===== config.mk =====
export PLATFORM = ihp-sg13g2
export DESIGN_NAME = axi_lite_spi_regs
export DESIGN_NICKNAME = d
export VERILOG_FILES = /design/src/rtl/axi_spi_pkg.sv /design/src/rtl/axi_lite_spi_regs.sv
export SDC_FILE = /design/constraint.sdc
export NUM_CORES = 1
export LEC_CHECK = 0
export ABC_AREA = 1
export BUFFER_PORTS_ARGS = -buffer_cell sg13g2_buf_2
export CAP_MARGIN = 30
export CORE_MARGIN = 20
export CORE_UTILIZATION = 44
export CTS_BUF_LIST = sg13g2_buf_4
export DETAILED_ROUTE_END_ITERATION = 8
export GPL_TIMING_DRIVEN = 0
export MAX_ROUTING_LAYER = Metal4
export PLACE_DENSITY = 0.89
export SLEW_MARGIN = 10
export SYNTH_ARGS = -nofsm -noshare
export SYNTH_HDL_FRONTEND = slang
export SYNTH_SLANG_ARGS = --single-unit
export TNS_END_PERCENT = 20

===== constraint.sdc =====
create_clock -name clk -period 0.8 [get_ports clk]
set_input_delay 0.08 -clock clk [delete_from_list [all_inputs] [get_ports clk]]
set_output_delay 0.08 -clock clk [all_outputs]
set_load 0.03 [all_outputs]

===== src/rtl/axi_spi_pkg.sv =====
// Shared register map, bit positions and response codes for the AXI-Lite SPI register block.
package axi_spi_pkg;

   localparam logic [1:0] REG_CTRL   = 2'd0;
   localparam logic [1:0] REG_STATUS = 2'd1;
   localparam logic [1:0] REG_TXDATA = 2'd2;
   localparam logic [1:0] REG_RXDATA = 2'd3;

   localparam int unsigned CTRL_EN     = 0;
   localparam int unsigned CTRL_IRQ_EN = 1;

   localparam int unsigned STAT_TX_FULL  = 0;
   localparam int unsigned STAT_RX_AVAIL = 1;
   localparam int unsigned STAT_BUSY     = 2;
   localparam int unsigned STAT_RX_OVR   = 3;

   typedef enum logic [1:0] {
      OKAY   = 2'b00,
      SLVERR = 2'b10
   } resp_t;

endpackage


===== src/rtl/axi_lite_spi_regs.sv =====
// AXI4-Lite register front end for the SPI master: one TX holding word, one RX word,
// status flags with sticky overrun, and a registered level interrupt.
module axi_lite_spi_regs
   import axi_spi_pkg::*;
#(
   parameter int unsigned ADDR_WIDTH     = 4,
   parameter int unsigned AXI_DATA_WIDTH = 32,
   parameter int unsigned SPI_WIDTH      = 8
) (
   input  logic                          clk,
   input  logic                          rst_n,
   input  logic [ADDR_WIDTH-1:0]         s_awaddr,
   input  logic                          s_awvalid,
   output logic                          s_awready,
   input  logic [AXI_DATA_WIDTH-1:0]     s_wdata,
   input  logic [AXI_DATA_WIDTH/8-1:0]   s_wstrb,
   input  logic                          s_wvalid,
   output logic                          s_wready,
   output logic [1:0]                    s_bresp,
   output logic                          s_bvalid,
   input  logic                          s_bready,
   input  logic [ADDR_WIDTH-1:0]         s_araddr,
   input  logic                          s_arvalid,
   output logic                          s_arready,
   output logic [AXI_DATA_WIDTH-1:0]     s_rdata,
   output logic [1:0]                    s_rresp,
   output logic                          s_rvalid,
   input  logic                          s_rready,
   output logic                          spi_tx_valid,
   output logic [SPI_WIDTH-1:0]          spi_tx_data,
   input  logic                          spi_tx_ready,
   input  logic [SPI_WIDTH-1:0]          spi_rx_data,
   input  logic                          spi_rx_valid,
   output logic                          irq
);

   // Write channel state
   logic                      init_q;
   logic                      aw_full_q;
   logic [1:0]                awsel_q;
   logic                      w_full_q;
   logic [AXI_DATA_WIDTH-1:0] wdata_q;
   logic                      wstrb0_q;
   logic                      bvalid_q;
   resp_t                     bresp_q;

   // Register state
   logic                      ctrl_en_q, ctrl_irq_en_q;
   logic [SPI_WIDTH-1:0]      tx_hold_q;
   logic                      tx_full_q, tx_full_d;
   logic                      busy_q, busy_d;
   logic [SPI_WIDTH-1:0]      rx_data_q;
   logic                      rx_avail_q, rx_avail_d;
   logic                      rx_ovr_q, rx_ovr_d;
   logic                      irq_q;

   // Read channel state
   logic                      rvalid_q;
   logic [AXI_DATA_WIDTH-1:0] rdata_q, rdata_d;
   resp_t                     rresp_q;

   logic wr_en, wr_ctrl, wr_status, wr_tx, tx_load, tx_rej, tx_hs, rd_hs, rd_rx;

   // init_q keeps every ready low while in reset and for the first cycle after it
   assign s_awready    = init_q & ~aw_full_q & ~bvalid_q;
   assign s_wready     = init_q & ~w_full_q & ~bvalid_q;
   assign s_bvalid     = bvalid_q;
   assign s_bresp      = bresp_q;
   assign s_arready    = init_q & ~rvalid_q;
   assign s_rvalid     = rvalid_q;
   assign s_rdata      = rdata_q;
   assign s_rresp      = rresp_q;
   assign spi_tx_valid = tx_full_q & ctrl_en_q;
   assign spi_tx_data  = tx_hold_q;
   assign irq          = irq_q;

   always_comb begin
      wr_en     = aw_full_q & w_full_q;
      wr_ctrl   = wr_en & (awsel_q == REG_CTRL) & wstrb0_q;
      wr_status = wr_en & (awsel_q == REG_STATUS) & wstrb0_q;
      wr_tx     = wr_en & (awsel_q == REG_TXDATA);
      tx_rej    = wr_tx & tx_full_q;
      tx_load   = wr_tx & ~tx_full_q & wstrb0_q;
      tx_hs     = spi_tx_valid & spi_tx_ready;
      rd_hs     = s_arvalid & s_arready;
      rd_rx     = rd_hs & (s_araddr[3:2] == REG_RXDATA);
   end

   always_comb begin
      tx_full_d  = tx_full_q;
      busy_d     = busy_q;
      rx_avail_d = rx_avail_q;
      rx_ovr_d   = rx_ovr_q;
      if (tx_hs) begin
         tx_full_d = 1'b0;
      end else if (tx_load) begin
         tx_full_d = 1'b1;
      end
      // A new handshake outranks the completion of the previous transfer
      if (tx_hs) begin
         busy_d = 1'b1;
      end else if (spi_rx_valid) begin
         busy_d = 1'b0;
      end
      if (spi_rx_valid) begin
         rx_avail_d = 1'b1;
      end else if (rd_rx) begin
         rx_avail_d = 1'b0;
      end
      if (spi_rx_valid && rx_avail_q && !rd_rx) begin
         rx_ovr_d = 1'b1;
      end else if (wr_status && wdata_q[STAT_RX_OVR]) begin
         rx_ovr_d = 1'b0;
      end
   end

   always_ff @(posedge clk or negedge rst_n) begin
      if (!rst_n) begin
         init_q    <= 1'b0;
         aw_full_q <= 1'b0;
         awsel_q   <= 2'd0;
         w_full_q  <= 1'b0;
         wdata_q   <= '0;
         wstrb0_q  <= 1'b0;
         bvalid_q  <= 1'b0;
         bresp_q   <= OKAY;
      end else begin
         init_q <= 1'b1;
         if (s_awvalid && s_awready) begin
            aw_full_q <= 1'b1;
            awsel_q   <= s_awaddr[3:2];
         end else if (wr_en) begin
            aw_full_q <= 1'b0;
         end
         if (s_wvalid && s_wready) begin
            w_full_q <= 1'b1;
            wdata_q  <= s_wdata;
            wstrb0_q <= s_wstrb[0];
         end else if (wr_en) begin
            w_full_q <= 1'b0;
         end
         if (wr_en) begin
            bvalid_q <= 1'b1;
            bresp_q  <= tx_rej ? SLVERR : OKAY;
         end else if (bvalid_q && s_bready) begin
            bvalid_q <= 1'b0;
         end
      end
   end

   always_ff @(posedge clk or negedge rst_n) begin
      if (!rst_n) begin
         ctrl_en_q     <= 1'b0;
         ctrl_irq_en_q <= 1'b0;
         tx_hold_q     <= '0;
         tx_full_q     <= 1'b0;
         busy_q        <= 1'b0;
         rx_data_q     <= '0;
         rx_avail_q    <= 1'b0;
         rx_ovr_q      <= 1'b0;
         irq_q         <= 1'b0;
      end else begin
         if (wr_ctrl) begin
            ctrl_en_q     <= wdata_q[CTRL_EN];
            ctrl_irq_en_q <= wdata_q[CTRL_IRQ_EN];
         end
         if (tx_load) begin
            tx_hold_q <= wdata_q[SPI_WIDTH-1:0];
         end
         if (spi_rx_valid) begin
            rx_data_q <= spi_rx_data;
         end
         tx_full_q  <= tx_full_d;
         busy_q     <= busy_d;
         rx_avail_q <= rx_avail_d;
         rx_ovr_q   <= rx_ovr_d;
         irq_q      <= ctrl_irq_en_q & (rx_avail_q | rx_ovr_q);
      end
   end

   always_comb begin
      rdata_d = '0;
      unique case (s_araddr[3:2])
         REG_CTRL: begin
            rdata_d[CTRL_EN]     = ctrl_en_q;
            rdata_d[CTRL_IRQ_EN] = ctrl_irq_en_q;
         end
         REG_STATUS: begin
            rdata_d[STAT_TX_FULL]  = tx_full_q;
            rdata_d[STAT_RX_AVAIL] = rx_avail_q;
            rdata_d[STAT_BUSY]     = busy_q;
            rdata_d[STAT_RX_OVR]   = rx_ovr_q;
         end
         REG_RXDATA: rdata_d[SPI_WIDTH-1:0] = rx_data_q;
         default:    rdata_d = '0;
      endcase
   end

   always_ff @(posedge clk or negedge rst_n) begin
      if (!rst_n) begin
         rvalid_q <= 1'b0;
         rdata_q  <= '0;
         rresp_q  <= OKAY;
      end else begin
         if (rd_hs) begin
            rvalid_q <= 1'b1;
            rdata_q  <= rdata_d;
            rresp_q  <= OKAY;
         end else if (rvalid_q && s_rready) begin
            rvalid_q <= 1'b0;
         end
      end
   end

endmodule


# Word-level counts from Yosys, hierarchy flattened
# Cells that the tools add are included.
totals:
  register_bits: 49
  out_inout_bits: 51
classes:
  n_eq_ne: 4
  muxes: 19
  bitwise: 25
  reduce_logical: 18
ops:
  columns: ["op", "count"]
  rows:
  - ["bitwise AND 1 bit", 19]
  - ["nonzero test 2 bit", 8]
  - ["two-way mux 1 bit", 15]
  - ["logical AND 1 bit", 7]
  - ["case mux 2 bit (3 select lines)", 1]
  - ["NOT 1 bit", 5]
  - ["equality test 2 x 1 -> 1 bit (second input constant)", 2]
  - ["equality test 2 bit (second input constant)", 2]
  - ["logical NOT 2 bit", 2]
  - ["two-way mux 4 bit", 1]
  - ["case mux 2 bit (2 select lines)", 1]
  - ["two-way mux 2 bit", 1]
  - ["logical NOT 1 bit", 1]
  - ["bitwise OR 1 bit", 1]

# Depth between registers and ports, before layout
# Gate-level depths: netlist of the first run.
logic_depth:
  depth_word: 7
  mapped_depth: 6
  depth_no_buf: 6

# Least setup slack after synthesis of the first run
# No wires, ideal clock.
synth_path:
  path_kind: "flip-flop to flip-flop"
  from: "register bvalid_q, in the netlist s_bvalid"
  to: "register awsel_q[0]"
  t_arrival_ps: 954
  required_time_ps: 680
  slack_ps: -274
  stages_incl_launch_ff: 5
  cell_sequence: "dfrbpq_1 -> nor3_1 -> nand2_1 -> nand2_1 -> nand2_1"
synth_between:
  elab_chain_cells: 3
synth_lines:
  columns: ["item", "line", "rtl"]
  rows:
  - ["start, declared", "axi_lite_spi_regs.sv:44", "logic bvalid_q;"]
  - ["start signal, assigned", "axi_lite_spi_regs.sv:125", "bvalid_q <= 1'b0;"]
  - ["start signal, assigned", "axi_lite_spi_regs.sv:143", "bvalid_q <= 1'b1;"]
  - ["start signal, assigned", "axi_lite_spi_regs.sv:146", "bvalid_q <= 1'b0;"]
  - ["NOT 1 bit", "axi_lite_spi_regs.sv:65", "assign s_awready = init_q & ~aw_full_q & ~bvalid_q;"]
  - ["bitwise AND 1 bit", "axi_lite_spi_regs.sv:65", null]
  - ["net s_awready", "axi_lite_spi_regs.sv:14", "output logic s_awready,"]
  - ["logical AND 1 bit", "axi_lite_spi_regs.sv:129", "if (s_awvalid && s_awready) begin"]
  - ["end signal, assigned", "axi_lite_spi_regs.sv:131", "awsel_q <= s_awaddr[3:2];"]
  - ["end, declared", "axi_lite_spi_regs.sv:40", "logic [1:0] awsel_q;"]
# The timed path passes the listed nets, and every way through them passes these cells.
# A chain may end at the register's enable or synchronous reset.

# Worst setup path after layout of the first run
layout_path:
  from: "register init_q"
  to: "output port s_wready"
layout_between:
  elab_chain_cells: 2
layout_lines:
  columns: ["item", "line", "rtl"]
  rows:
  - ["start, declared", "axi_lite_spi_regs.sv:38", "logic init_q;"]
  - ["start signal, assigned", "axi_lite_spi_regs.sv:119", "init_q <= 1'b0;"]
  - ["start signal, assigned", "axi_lite_spi_regs.sv:128", "init_q <= 1'b1;"]
  - ["bitwise AND 1 bit (2 in series)", "axi_lite_spi_regs.sv:66", "assign s_wready = init_q & ~w_full_q & ~bvalid_q;"]
  - ["end, declared", "axi_lite_spi_regs.sv:18", "output logic s_wready,"]
# No other way between the ends.

==> flow_metrics.tcl, run 1 <==
set metrics [dict create \
    outcome "finished, violations left" \
    violations "setup timing" \
    n_antenna_cell 0 \
    fin_ws_ns -0.0491 \
    first_pass_iters 4 \
    max_slew_margin_pct 91.0 \
    yosys.area.top_type "dfrbpq_1" \
    area_growth_pct 33.2 \
    antenna_found_initial 0 \
    synth_area_sq_um 3980 \
    hold_class "input port to flop" \
    clk_pin_slew_ns 0.05 \
    wirelength_mm 8.09 \
    r2r-end "wdata_q[7]" \
    layout_common_cells "nand2_1 (70), buf_2 (54), buf_1 (47)" \
    tightest_slew_ns 0.225 \
    avgSynthCellArea_sq_um 16.2 \
    critPathSlowestCell "dfrbpq_2" \
    setup_tns_ns -0.466 \
    cp_max_fo 3 \
    drc_errors 0 \
    startpoint_type "flop" \
    cp-end-kind "output pin" \
    grt_start_max_net_pins 9 \
    wl_per_cell_microns 21.9 \
    numCtsBuffers 9 \
    die_h_microns 135 \
    finalCriticalPeriod_ns 0.849 \
    synth_seq_area_share_pct 59.0 \
    place.gp.congestion 0.648 \
    io_pins 112 \
    hold_path_end "wstrb0_q" \
    cts_tree "done" \
    path_cells "inv_4 -> nor3_2 -> buf_2 -> buf_8" \
    slew_violations 0 \
    leakagePower_uw 0.237 \
    fillers 440 \
    yosysWarnings 1 \
    setup_violations 17 \
    clockRootBuffer "buf_4" \
    worst-r2r-cell-count 7 \
    worstSkewPairLatency_ns 0.24 \
    power.density_nw_per_um2 1410 \
    layout.nets 426 \
    placed_area_sq_um 4760 \
    synthDominantCellAreaShare_pct 59.0 \
    finalCritPeriodShare_pct 106 \
    final_common_cell "nand2_1" \
    die-area_sq_um 18300 \
    route.vias.total 1798 \
    via_per_inst 4.86 \
    core_area_sq_um 8580 \
    drive_gt1_share_pct 29.7 \
    crit_family "buffers and inverters" \
    required_ns 0.72 \
    grt_pass1_vias 1960 \
    hpwl_mm 6.50 \
    grt_usage_pct 8.79 \
    rsz0062_at_grt "yes" \
    clock_path_buffers 2 \
    synth_seq_cells 48 \
    drt-initial-drc-count 102 \
    instances_no_fill 370 \
    max_stage_delay_ns 0.21 \
    yosysUniqueCellTypes 22 \
    rrSetupSlack_ns -0.04 \
    cap_violations 0 \
    hold_viol_final 0 \
    clock-skew-final_ns 0.00896 \
    worst-setup-path-type "flop to output pin" \
    dpl.cell_count 339 \
    max_freq_mhz 1180 \
    start_util_pct 46.4 \
    portBuffers 50 \
    overflow 0 \
    fp.dieW_microns 135 \
    ir_drop_uv 12000 \
    path_buf_inv 3 \
    hold_depth 3 \
    drt.antenna.violating_nets 0 \
    worstPathArrival_ns 0.77 \
    drv_fanout 0 \
    synthCells 246 \
    r2r-start "init_q" \
    min_from "s_wstrb[0]" \
    synthTopCellsByArea "dfrbpq_1 (59%), nand2_1 (15%), nand3_1 (6.8%), buf_1 (5.3%), mux2_1 (3.6%)" \
    row_count 24 \
    postLayoutCellArea_sq_um 5310 \
    grt_pass1_wl_mm 12.4 \
    htreeDepth 3 \
    tapCellCount 0 \
    clock-sinks 48 \
    holdWs_ns 0.0119 \
]
## flip-flops by register name (all words and copies together), names as in the netlist, 2 cells and up
signal,cells
awsel_q,2
rx_data_q,8
s_rdata,8
spi_tx_data,8
wdata_q,8
## how the worst max path moves through the flow
stage              start              to  slack [ns]  cells after the start
6_report          init_q        s_wready       -0.05                      4
3_3_place_gp       rst_n      wdata_q[7]       -0.08                      1
5_1_grt           init_q        s_wready       -0.11                      4
4_1_cts           init_q        s_wready       -0.09                      4
2_1_floorplan   s_rvalid      s_rdata[4]      -0.007                      6
3_5_place_dp   aw_full_q  spi_tx_data[7]       -0.30                      7
## area by class of cell
| cell class | instances | area, sq um | area share (%) |
|---|---|---|---|
| clock buffers | 9 | 131 | 2.46 |
| flip-flops and latches | 48 | 2370 | 44.6 |
| inverters | 14 | 92.5 | 1.74 |
| clock inverters | 7 | 38.1 | 0.718 |
| multi-input cells | 150 | 1370 | 25.8 |
| repair buffers | 82 | 869 | 16.4 |
| tie cells | 28 | 203 | 3.83 |
| plain buffers | 32 | 238 | 4.48 |
## cell families after synthesis
| logic type | synth area share, % |
|---|---|
| buffers and inverters | 8.02 |
| multiplexers | 3.64 |
| flip-flops | 59.0 |
| other | 0.364 |
| AND/OR/NAND/NOR | 27.2 |
| AO/OA/AOI/OAI | 1.78 |
## layer usage
| metal | wire length, microns | GRT usage [%] | share of wire (%) | up-vias |
|---|---|---|---|---|
| Metal3 | 3600 | 10.6 | 45 | 21 |
| Metal5 | 0 | - | 0 | - |
| Metal2 | 4370 | 15.2 | 54 | 765 |
| Metal1 | - | - | - | 1012 |
| Metal4 | 110 | 0 | 1.4 | 0 |
## worst min-delay path, cell delays in order
cell	delay, ns
buf_2	0.06
nand3_1	0.04
nand2_1	0.04
## report_power, final
part           total [uW]  switching, uW  internal [uW]
clock network         969            528            440
logic                1900           1060            834
registers            4600            348           4250
## timing repair
item,in CTS,in global routing
hold buffers,2,1
pin swaps,5,8
setup buffers,10,2
hold endpoints to repair,2,1
setup endpoints to repair,32,34
resized for setup,35,20
## stage by stage
stage,setup WS (ns),total power (uW),utilization [%]
after global routing,-0.113,7790,61.8
after CTS,-0.0920,7370,60.5
after detailed placement,-0.301,6180,55.5
after global placement,-0.0820,6060,54.1
after floorplan,-0.00670,5530,-
final,-0.0491,7460,61.8
## cells in the mapped netlist, drive strengths merged
cell type	n
a21o	2
a21oi	1
and2	1
buf	32
dfrbpq	48
inv	14
mux2	8
nand2	86
nand2b	3
nand3	30
nor2	7
nor2b	6
nor3	2
o21ai	4
tiehi	1
tielo	1
(Power assumes the default switching activity.)
==> run 2: changes to the inputs <==
--- a/config.mk
+++ b/config.mk
@@ -15,6 +15,7 @@
 export GPL_TIMING_DRIVEN = 0
 export MAX_ROUTING_LAYER = Metal4
 export PLACE_DENSITY = 0.89
+export SETUP_SLACK_MARGIN = 0.5
 export SLEW_MARGIN = 10
 export SYNTH_ARGS = -nofsm -noshare
 export SYNTH_HDL_FRONTEND = slang
==> flow_metrics.tcl, run 2 (synthesis gave the netlist of run 1 again) <==
set metrics [dict create \
    via_per_inst 5.00 \
    cts_tree "done" \
    die_h_microns 135 \
    die-area_sq_um 18300 \
    placed_area_sq_um 4800 \
    drive_gt1_share_pct 39.5 \
    startpoint_type "flop" \
    drt-metal2-wl_mm 4.73 \
    clk_pin_slew_ns 0.05 \
    grt_usage_pct 9.30 \
    outcome "finished, violations left" \
    setup_tns_ns -0.793 \
    finalCriticalPeriod_ns 0.865 \
    finalCritPeriodShare_pct 108 \
    portBuffers 50 \
    wirelength_mm 8.58 \
    cp_max_fo 3 \
    start_util_pct 46.4 \
    worstPathArrival_ns 0.78 \
    required_ns 0.72 \
    max_slew_margin_pct 92.6 \
    drt-initial-drc-count 94 \
    cp-end-kind "output pin" \
    core_area_sq_um 8580 \
    power.density_nw_per_um2 1410 \
    drc_errors 0 \
    layout_common_cells "nand2_1 (62), buf_1 (46), buf_2 (35)" \
    antenna_found_initial 0 \
    violations "hold timing, setup timing" \
    hold_viol_final 2 \
    worstSkewPairLatency_ns 0.23 \
    min_from "s_rready" \
    clock-skew-final_ns 0.00765 \
    tightest_slew_ns 0.186 \
    row_count 24 \
    place.gp.congestion 0.640 \
    crit_family "buffers and inverters" \
    final_common_cell "nand2_1" \
    route.metal3.wl_mm 3.56 \
    critPathSlowestCell "dfrbpq_2" \
    clockRootBuffer "buf_4" \
    fillers 408 \
    drt.antenna.violating_nets 0 \
    multi_input_area_sq_um 1400 \
    worst-setup-path-type "flop to output pin" \
    first_pass_iters 4 \
    final-seq-area_sq_um 2400 \
    grt_pass1_wl_mm 13.1 \
    layout.nets 431 \
    clock_path_buffers 2 \
    area_growth_pct 46.4 \
    rsz0062_at_grt "yes" \
    io_pins 112 \
    grt_start_max_net_pins 9 \
    clock-sinks 48 \
    ir_drop_uv 18500 \
    hold_class "input port to flop" \
    overflow 0 \
    hpwl_mm 6.60 \
    leakagePower_uw 0.224 \
    path_buf_inv 3 \
    setup_violations 26 \
    path_cells "inv_4 -> nor3_2 -> buf_8 -> buf_16" \
    wl_metal4_microns 280 \
    max_stage_delay_ns 0.21 \
    route.vias.total 1876 \
    n_antenna_cell 0 \
    max_freq_mhz 1160 \
    grt_pass1_vias 1991 \
    wl_per_cell_microns 22.9 \
    cap_violations 0 \
    drv_fanout 0 \
    slew_violations 0 \
    critical_path.startpoint "init_q" \
    fin_ws_ns -0.0649 \
    postLayoutCellArea_sq_um 5830 \
    htreeDepth 3 \
    fp.dieW_microns 135 \
    r2r-start "init_q" \
    numCtsBuffers 9 \
    holdWs_ns -0.0165 \
    tapCellCount 0 \
]
==> run 2: cell count changes in the layout (fill, tap and decap cells not counted), sizes merged <==
| cell | before | now |
|---|---|---|
| dlygate4sd3 | 3 | 0 |
| buf | 120 | 128 |
==> run 2: through the flow <==
stage | cells | power (uW) | utilization, % | worst slack, ns
4_1_cts | 373 | 8140 | 67.3 | -0.0769
6_report | 375 | 8210 | 68.0 | -0.0649
5_1_grt | 375 | 8570 | 68.0 | -0.130
2_1_floorplan | 272 | 5570 | - | 0.0222
3_5_place_dp | 340 | 6230 | 55.9 | -0.256
3_3_place_gp | 322 | 6100 | 54.4 | -0.100
==> run 2: worst reg2reg max path, delay by kind of cell (launching register included) <==
kind / cells / stage delay [ns]
DFF: 1 / 0.21
buffers and inverters: 3 / 0.26
and+or+nand+nor: 3 / 0.27
==> run 2: layout make-up <==
type,instances,area share (%)
Clock inverter,7,0.653
Clock buffer,9,2.24
Inverter,14,1.56
Multi-Input combinational cell,150,24.0
Tie cell,28,3.48
Timing Repair Buffer,87,22.5
Sequential cell,48,41.2
Buffer,32,4.32
==> run 2: what timing repair did <==
| item | CTS | global route |
|---|---|---|
| setup buffers | 17 | 2 |
| pin swaps | 12 | 5 |
| cloned | 0 | 0 |
| endpoints found under the hold margin | 2 | 3 |
| resized for setup | 124 | 16 |
| endpoints found under the setup margin | 119 | 71 |
==> run 2: worst paths after layout <==
| check | endpoint | slack, ns | cells past startpoint |
|---|---|---|---|
| setup / recovery | s_wready | -0.06 | 4 |
| hold / removal | s_rvalid | -0.02 | 2 |
| setup reg to reg | wdata_q[7] | -0.05 | 6 |
| hold reg to reg | wdata_q[4] | 0.29 | 2 |
| max in group asynchronous | s_rdata[4] | 0.50 | 4 |
| min in group asynchronous | spi_tx_data[0] | 0.17 | 3 |
==> run 2: layer usage <==
metal | track usage (%) | vias to the layer above | share of wire [%]
Metal1 | - | 1020 | -
Metal2 | 17.6 | 810 | 55
Metal3 | 9.92 | 46 | 42
Metal4 | 0.131 | 0 | 3.3
Metal5 | - | - | 0
==> run 2: power by group <==
part,internal [uW],switching [uW]
sequential,4310,412
clock,441,539
combinational,1360,1140
total,6110,2100
